===== config.mk =====
export PLATFORM = asap7
export DESIGN_NAME = spu_pc_fetch_ctrl
export DESIGN_NICKNAME = d
export VERILOG_FILES = /design/src/rtl/spu_pc_fetch_ctrl_pkg.sv /design/src/rtl/spu_flush_timer.sv /design/src/rtl/spu_pc_fetch_ctrl.sv
export SDC_FILE = /design/constraint.sdc
export NUM_CORES = 1
export LEC_CHECK = 0
export BUFFER_PORTS_ARGS = -buffer_cell BUFx2_ASAP7_75t_R
export CAP_MARGIN = 10
export CORE_UTILIZATION = 45
export CORNER = TC
export CTS_CLUSTER_DIAMETER = 5
export DETAILED_ROUTE_END_ITERATION = 7
export HOLD_SLACK_MARGIN = 5.0
export PLACE_DENSITY_LB_ADDON = 0.08
export SLEW_MARGIN = 10
export SYNTH_ARGS = -nofsm -noshare
export SYNTH_HDL_FRONTEND = slang
export SYNTH_SLANG_ARGS = --single-unit

===== constraint.sdc =====
# times in ps, capacitances in fF
create_clock -name clk -period 350 [get_ports clk]
set_input_delay 35 -clock clk [delete_from_list [all_inputs] [get_ports clk]]
set_output_delay 35 -clock clk [all_outputs]
set_load 1 [all_outputs]

===== src/rtl/spu_pc_fetch_ctrl_pkg.sv =====
// Shared pipeline-front definitions: reset/branch polarity, fetch FSM encoding, LS address mask.
// Latency: n/a (definitions only).
// Backpressure: n/a.
// Contents: RST_ENABLE, BRANCH, fetch_state_t, ls_addr_mask().
package spu_pc_fetch_ctrl_pkg;

  // Active level of the synchronous pipeline reset.
  localparam logic RST_ENABLE = 1'b1;

  // Active level of the taken-branch strobe from FF4.
  localparam logic BRANCH = 1'b1;

  typedef enum logic [1:0] {
    ST_BOOT     = 2'd0,
    ST_FETCH    = 2'd1,
    ST_REDIRECT = 2'd2
  } fetch_state_t;

  // Byte-address mask that keeps an address inside local store and aligned
  // to a fetch group: low log2(fetch_bytes) bits and bits >= ls_bits cleared.
  function automatic logic [31:0] ls_addr_mask(input int unsigned ls_bits,
                                               input int unsigned fetch_bytes);
    logic [31:0] m;
    m = (32'd1 << ls_bits) - 32'd1;
    m = m & ~(fetch_bytes[31:0] - 32'd1);
    return m;
  endfunction

endpackage


===== src/rtl/spu_flush_timer.sv =====
// Flush-window down-counter: load, decrement while enabled, flag zero.
// Latency: load/decrement visible 1 cycle later; zero is a decode of the current count.
// Backpressure: none; load always wins over decrement, count saturates at 0.
// Ports: clk, rst (sync, active-high), load, load_val[2:0], dec, zero.
module spu_flush_timer
  import spu_pc_fetch_ctrl_pkg::*;
(
  input  logic       clk,
  input  logic       rst,
  input  logic       load,
  input  logic [2:0] load_val,
  input  logic       dec,
  output logic       zero
);

  logic [2:0] count;

  always_ff @(posedge clk) begin
    if (rst == RST_ENABLE) begin
      count <= 3'd0;
    end else if (load) begin
      count <= load_val;
    end else if (dec && (count != 3'd0)) begin
      count <= count - 3'd1;
    end
  end

  assign zero = (count == 3'd0);

endmodule


===== src/rtl/spu_pc_fetch_ctrl.sv =====
// PC / fetch-request controller: issues FETCH_BYTES-aligned local-store fetches, applies FF4 redirects and flushes.
// Latency: redirect at cycle N -> o_flush N+1..N+FLUSH_CYCLES -> target fetch valid at N+FLUSH_CYCLES+1.
// Backpressure: PC advances only on o_fetch_valid & i_fetch_ready without i_stall; otherwise the request is held.
// Ports: clk, rst | i_branch_flag, i_branch_target_addr[31:0], i_is_in_delayslot, i_stall, i_fetch_ready |
//        o_fetch_valid, o_pc[31:0], o_slot0_kill, o_flush, o_next_in_delayslot, o_branch_ignored (all registered).
module spu_pc_fetch_ctrl
  import spu_pc_fetch_ctrl_pkg::*;
#(
  parameter logic [31:0] RESET_PC     = 32'h0000_0000,
  parameter int          FETCH_BYTES  = 8,
  parameter int          LS_ADDR_BITS = 18,
  parameter int          FLUSH_CYCLES = 3
)(
  input  logic        clk,
  input  logic        rst,
  input  logic        i_branch_flag,
  input  logic [31:0] i_branch_target_addr,
  input  logic        i_is_in_delayslot,
  input  logic        i_stall,
  input  logic        i_fetch_ready,
  output logic        o_fetch_valid,
  output logic [31:0] o_pc,
  output logic        o_slot0_kill,
  output logic        o_flush,
  output logic        o_next_in_delayslot,
  output logic        o_branch_ignored
);

  localparam logic [31:0] ADDR_MASK  = ls_addr_mask(LS_ADDR_BITS, FETCH_BYTES);
  localparam logic [2:0]  FLUSH_LOAD = 3'(FLUSH_CYCLES - 1);

  fetch_state_t state, state_d;

  logic [31:0] target_q, target_d;
  logic        kill_pend_q, kill_pend_d;
  logic [31:0] pc_d;
  logic        fetch_valid_d, slot0_kill_d, flush_d, next_ds_d, ignored_d;

  logic        redirect_acc, branch_drop, fetch_acc, timer_zero;

  // BOOT never takes a redirect; the pipeline behind us holds nothing yet.
  assign redirect_acc = (i_branch_flag == BRANCH) && !i_is_in_delayslot && (state != ST_BOOT);
  assign branch_drop  = (i_branch_flag == BRANCH) &&  i_is_in_delayslot && (state != ST_BOOT);
  // Stall outranks the handshake: a stalled cycle never advances the PC.
  assign fetch_acc    = (state == ST_FETCH) && o_fetch_valid && i_fetch_ready && !i_stall;

  spu_flush_timer u_flush_timer (
    .clk      (clk),
    .rst      (rst),
    .load     (redirect_acc),
    .load_val (FLUSH_LOAD),
    .dec      (state == ST_REDIRECT),
    .zero     (timer_zero)
  );

  always_ff @(posedge clk) begin
    if (rst == RST_ENABLE) begin
      state               <= ST_BOOT;
      o_pc                <= RESET_PC;
      target_q            <= 32'h0;
      kill_pend_q         <= 1'b0;
      o_fetch_valid       <= 1'b0;
      o_slot0_kill        <= 1'b0;
      o_flush             <= 1'b0;
      o_next_in_delayslot <= 1'b0;
      o_branch_ignored    <= 1'b0;
    end else begin
      state               <= state_d;
      o_pc                <= pc_d;
      target_q            <= target_d;
      kill_pend_q         <= kill_pend_d;
      o_fetch_valid       <= fetch_valid_d;
      o_slot0_kill        <= slot0_kill_d;
      o_flush             <= flush_d;
      o_next_in_delayslot <= next_ds_d;
      o_branch_ignored    <= ignored_d;
    end
  end

  always_comb begin
    state_d       = state;
    pc_d          = o_pc;
    target_d      = target_q;
    kill_pend_d   = kill_pend_q;
    fetch_valid_d = o_fetch_valid;
    slot0_kill_d  = o_slot0_kill;
    flush_d       = o_flush;
    next_ds_d     = o_next_in_delayslot;
    ignored_d     = branch_drop;

    if (redirect_acc) begin
      // A new redirect (also one arriving mid-flush) replaces any pending
      // target and restarts the flush window; a same-cycle handshake is lost.
      state_d       = ST_REDIRECT;
      target_d      = i_branch_target_addr & ADDR_MASK;
      // Word-odd target ([0:31] bit 29): the even slot precedes the target.
      kill_pend_d   = i_branch_target_addr[2];
      flush_d       = 1'b1;
      fetch_valid_d = 1'b0;
      slot0_kill_d  = 1'b0;
      next_ds_d     = 1'b0;
    end else begin
      case (state)
        ST_BOOT: begin
          state_d       = ST_FETCH;
          fetch_valid_d = !i_stall;
        end
        ST_FETCH: begin
          fetch_valid_d = !i_stall;
          if (fetch_acc) begin
            pc_d         = (o_pc + 32'(FETCH_BYTES)) & ADDR_MASK;
            slot0_kill_d = 1'b0;
            next_ds_d    = 1'b0;
          end
        end
        ST_REDIRECT: begin
          // Timer runs regardless of stall; stall only gates the first request.
          if (timer_zero) begin
            state_d       = ST_FETCH;
            flush_d       = 1'b0;
            pc_d          = target_q;
            slot0_kill_d  = kill_pend_q;
            next_ds_d     = 1'b1;
            fetch_valid_d = !i_stall;
          end
        end
        default: begin
          state_d = ST_BOOT;
        end
      endcase
    end
  end

endmodule


==> results.cfg, run 1 <==
[floorplanning]
die_y_um = 10.3
rows = 30
die-area_um2 = 107
num_io_pins = 75
core-area_um2 = 66.9
die_w_um = 10.3
initial_utilization = 0.467

[hold_path]
hold_class = in2reg
whs_path_depth = 3
whs_endpoint = o_fetch_valid$_SDFFE_PP0P_
hp-start = i_stall

[timing]
finalSetupViolations = 0
fin_worst_skew_ps = 5.04
worstMarginPinSlew_ps = 151
fmax_mhz = 3330
post-route-min-period_ps = 301
rsz0062_at_grt = no
layout_worst_path_cycle_share = 0.859
slew_violations = 0
hold_violations = 0
worst_slack_ps = 49.5
slew_headroom = 0.529
setup-tns-final_ps = 0

[critical_path]
crit_required_ps = 395
worstReg2RegEnd = o_pc[17]$_SDFFE_PP0P_
arrival_ps = 345
critPathCaptureType = flop
start_kind = flop
r2r_start = state[0]$_SDFFE_PP0P_
critical_path_class = reg2reg
rrSetupSlack_ps = 49
cp_max_fo = 16
ff2ff_path_depth = 5

[synthesis]
synth_seq_cells = 41
synth-adder-area-share = 0
synthFlopType = DFFHQNx1
yosys_warnings = 1
synth_top_cell_by_area = DFFHQNx1
synth_simple_gate_area_share = 0.219
synth_comb_area_leader = compound AO/OA/AOI/OAI gates
netlist_instances = 251
yosysUniqueCellTypes = 31
synth_area_leaders = DFFHQNx1 38%, OA211x2 7.8%, BUFx2 6.1%
syn_area_um2 = 31.2
ys_seq_area_frac = 0.383
synth_xor_area_frac = 0
syn_avg_cell_area_um2 = 0.124
synth-compound-area-share = 0.270
async_flop_share = 0
synth_top_area_frac = 0.383

[final_layout]
fillers = 376
layout_common_cells = 65 x BUFx2, 41 x DFFHQNx1, 29 x INVx1
postLayoutCoreUtil = 0.547
n_antenna_cell = 0
final_common_cell = BUFx2
final_cell_count_no_fill = 367
syn2layout_area_growth_pct = 17.1
nNetsFinal = 345
drive_gt1_frac = 0.375

[detailed_routing]
routed_via_density = 6.27
ant_nets = 0
wl_per_cell_um = 1.62
drt_iter0_drc = 20
route.detailed.drc = 0
drt_pre_antenna_iters = 3
wl_um = 595
num_vias = 2302

[placement]
placement.io_buffers = 41
placed_cells = 341
dpl_worst_slack_ps = 49.9
place.gp.congestion = 0.515
dp_hpwl_um = 422

[pwr]
p_leak_nw = 32.3
power.density_nw_per_um2 = 6990
irDropWorstVdd_mv = 2.20

[clock_network]
clockRootBuffer = BUFx2
htreeDepth = 2
cts_tree = built
cts-buffers-inserted = 5
cts.hold.buffers_added = 12
cts_buffer_depth = 2
cts.sinks = 41
clock_latency_ps = 55
cts_resized = 0
clkTransAtPathRegs_ps = 37
postCtsSetupBuffers = 0

[grt]
overflow = 0
grtUsageTotal = 0.0707
grt_pass1_vias = 2171
grt_first_pass_wirelength_um = 992
grt_start_max_net_pins = 29

[flow_run]
maxCapViolations = 0

[status]
status = finished, final reports clean
[cells by family after synthesis]
group                  after synthesis
flip-flops                          41
AND/OR/NAND/NOR                     70
AO/OA/AOI/OAI                       76
other                                1
buffers and inverters               63
[worst max-delay path by stage]
stage / from / endpoint / slack, ps / cells after the start
after floorplan: o_pc[3]$_SDFFE_PP0P_ / o_pc[11]$_SDFFE_PP0P_ / 72 / 5
after global placement: state[0]$_SDFFE_PP0P_ / o_pc[5]$_SDFFE_PP0P_ / 54 / 5
after detailed placement: state[0]$_SDFFE_PP0P_ / o_pc[17]$_SDFFE_PP0P_ / 50 / 5
after CTS: state[0]$_SDFFE_PP0P_ / o_pc[17]$_SDFFE_PP0P_ / 48 / 5
after global routing: state[0]$_SDFFE_PP0P_ / o_pc[5]$_SDFFE_PP0P_ / 36 / 5
final: state[0]$_SDFFE_PP0P_ / o_pc[17]$_SDFFE_PP0P_ / 49 / 5
[stage by stage]
stage | hold WS (ps) | power, mW | area [um2]
floorplan | 37.1 | 0.181 | 31.9
global placement | 56.6 | 0.184 | 34.6
detailed placement | 57.0 | 0.184 | 34.6
CTS | 5.05 | 0.255 | 36.1
global route | 14.8 | 0.262 | 36.6
finish | 17.0 | 0.256 | 36.6
[report_power, final]
| part | total, mW | leakage [nW] | internal (mW) | switching [mW] |
|---|---|---|---|---|
| combinational | 0.0329 | 22.5 | 0.0162 | 0.0167 |
| clock | 0.0742 | 0.725 | 0.0278 | 0.0464 |
| sequential | 0.149 | 9.07 | 0.144 | 0.00479 |
[sequential cells by signal, summed over array words and instances, names as in the netlist, 2 cells and up]
| name | count |
|---|---|
| o_pc | 15 |
| target_q | 15 |
| u_flush_timer.count | 3 |
| state | 2 |
[metal layers]
| metal | part of all wire | up-vias | track usage | wire length (um) |
|---|---|---|---|---|
| M4 | 0.092 | 31 | 0.0307 | 55 |
| M1 | - | 950 | - | - |
| M5 | 0.042 | 0 | 0.0249 | 25 |
| M2 | 0.44 | 1188 | 0.167 | 259 |
| M3 | 0.43 | 133 | 0.124 | 255 |
| M7 | 0 | - | 0 | 0 |
| M6 | 0 | 0 | 0 | 0 |
[worst max-delay path, cell delays in order (launching register included)]
cell	delay [ps]
DFFHQNx1	89
INVx2	31
AND5x2	39
OAI21x1	64
OA21x2	43
OA21x2	21
[cell type report]
type                    instances  area [um2]  area share
multi-input cells             146        15.3       0.418
clock buffers                   6       0.569      0.0155
well taps                      60        1.75      0.0478
inverters                      31        1.40      0.0383
flip-flops and latches         41        12.0       0.327
clock inverters                 1      0.0729     0.00199
repair buffers                 65        4.81       0.132
tie cells                      17       0.744      0.0203
[synth_stat cells, drive strengths merged (8+ instances only)]
cell type	instances
OR4	12
OA211	21
INV	31
AO21	18
AO32	8
OAI21	11
NOR2	12
OR3	11
BUF	32
OA21	9
DFFHQN	41
NAND2	20
(Power assumes the default switching activity.)
==> inputs of run 2 (changes only) <==
==> constraint.sdc (replaced) <==
# times in ps, capacitances in fF
create_clock -name clk -period 310 [get_ports clk]
set_input_delay 31 -clock clk [delete_from_list [all_inputs] [get_ports clk]]
set_output_delay 31 -clock clk [all_outputs]
set_load 1 [all_outputs]
==> run 2 against run 1 <==
Largest cell class unchanged; critical path depth stayed put; fmax is 1.1% higher; cell count is 2.2% higher; critical endpoint unchanged; core utilization is 1.2 points higher; flip-flop and latch count stayed put; largest power group unchanged; clock power is 33% higher; count of clock-buffer cells in the layout is 2 higher.
==> results.cfg, run 2 (synthesized netlist as in run 1, its figures left out) <==
[status]
status = finished, final reports clean

[placement]
placement.io_buffers = 41
postPlaceCellArea_um2 = 35.1
dp_hpwl_um = 435
place.gp.congestion = 0.523
placed_cells = 347
dpl_worst_slack_ps = 14.3

[critical_path]
cp_num_buf_inv = 1
rrSetupSlack_ps = 13
arrival_ps = 342
start_kind = flop
path_cells = INVx2 -> AND5x2 -> OAI21x1 -> OA21x2 -> OA21x2
critical_path_class = reg2reg
cpPeakStageDelay_ps = 89
crit_required_ps = 354
path_delay_family = compound AO/OA/AOI/OAI gates
crit_path_top_delay_cell = DFFHQNx1
cp_max_fo = 16
critPathCaptureType = flop
crit_top_cell = OA21x2

[detailed_routing]
wl_per_cell_um = 1.65
drt_iter0_drc = 46
ant_nets = 0
num_vias = 2405
route.detailed.drc = 0
wl_um = 619
routed_via_density = 6.41
drt_pre_antenna_iters = 3

[final_layout]
final_area_um2 = 37.4
n_antenna_cell = 0
final_common_cell = BUFx2
syn2layout_area_growth_pct = 19.6
postLayoutCoreUtil = 0.559
drive_gt1_frac = 0.390
final_cell_count_no_fill = 375
layout_common_cells = 67 x BUFx2, 41 x DFFHQNx1, 29 x INVx1
nNetsFinal = 352
reg_top3 = o_pc x15, target_q x15, u_flush_timer.count x3

[timing]
slew_violations = 0
worstMarginPinSlew_ps = 137
post-route-min-period_ps = 297
finalSetupViolations = 0
worst_slack_ps = 12.6
fin_worst_skew_ps = 5.58
rsz0062_at_grt = no
fmax_mhz = 3360
setup-tns-final_ps = 0
hold_violations = 0
slew_headroom = 0.571
whs_ps = 13.4
layout_worst_path_cycle_share = 0.959

[grt]
overflow = 0
grt_start_max_net_pins = 29
gr-usage-m3 = 0.126
grt.busiest_layer = M2
grt_use_m2 = 0.167
grt_pass1_vias = 2231
grt_first_pass_wirelength_um = 1010
grt.m4_usage = 0.0318
grtUsageTotal = 0.0719

[pwr]
power.density_nw_per_um2 = 8150
finalPower_mw = 0.305
irDropWorstVdd_mv = 1.87
p_leak_nw = 33.7

[floorplanning]
die_y_um = 10.3
rows = 30
num_io_pins = 75
die_w_um = 10.3
initial_utilization = 0.467
die-area_um2 = 107
core-area_um2 = 66.9

[hold_path]
hold_class = in2reg

[clock_network]
cts_tree = built
cts-buffers-inserted = 5
cts_resized = 0
clockRootBuffer = BUFx2
postCtsSetupBuffers = 0
clock_latency_ps = 56
cts_buffer_depth = 2
htreeDepth = 2
cts.sinks = 41
clkTransAtPathRegs_ps = 35

[flow_run]
maxCapViolations = 0
run 2: cell types whose count changed in the layout (fill, tap and decap cells not counted), sizes merged:
cell,change
INV,-1
BUF,+9
run 2: worst min-delay path, delay by kind of cell:
kind | cells | cell delay, ps
buffers and inverters | 1 | 15
AO/OA/AOI/OAI | 1 | 32
AND/OR/NAND/NOR | 1 | 8
run 2: timing repair:
action | 4_1_cts | 5_1_grt
setup endpoints to repair | 0 | 0
hold endpoints to repair | 17 | 0
hold buffers | 20 | 0
run 2: final cells by class:
cell class              instances  area, um2
flip-flops and latches         41       12.0
well taps                      60       1.75
tie cells                      17      0.744
repair buffers                 72       5.41
clock buffers                   8      0.846
multi-input cells             146       15.3
fillers                       370       29.5
inverters                      31       1.40
run 2: power breakdown:
part           internal (mW)  switching [mW]  leakage, nW
Sequential             0.162         0.00508         9.07
Combinational         0.0191          0.0195         23.6
Clock                 0.0465          0.0521         1.02
run 2: layer usage:
layer	up-vias	routed length [um]
M1	965	-
M2	1256	266
M3	155	264
M4	29	60
M5	0	27
M6	0	0
M7	-	0
run 2: final timing paths:
check | startpoint | to | depth (start not counted)
worst min-delay path | i_stall | o_fetch_valid$_SDFFE_PP0P_ | 3
worst max-delay path | state[0]$_SDFFE_PP0P_ | o_pc[17]$_SDFFE_PP0P_ | 5
worst min register to register | o_pc[15]$_SDFFE_PP0P_ | o_pc[15]$_SDFFE_PP0P_ | 2
worst max register to register | state[0]$_SDFFE_PP0P_ | o_pc[17]$_SDFFE_PP0P_ | 5
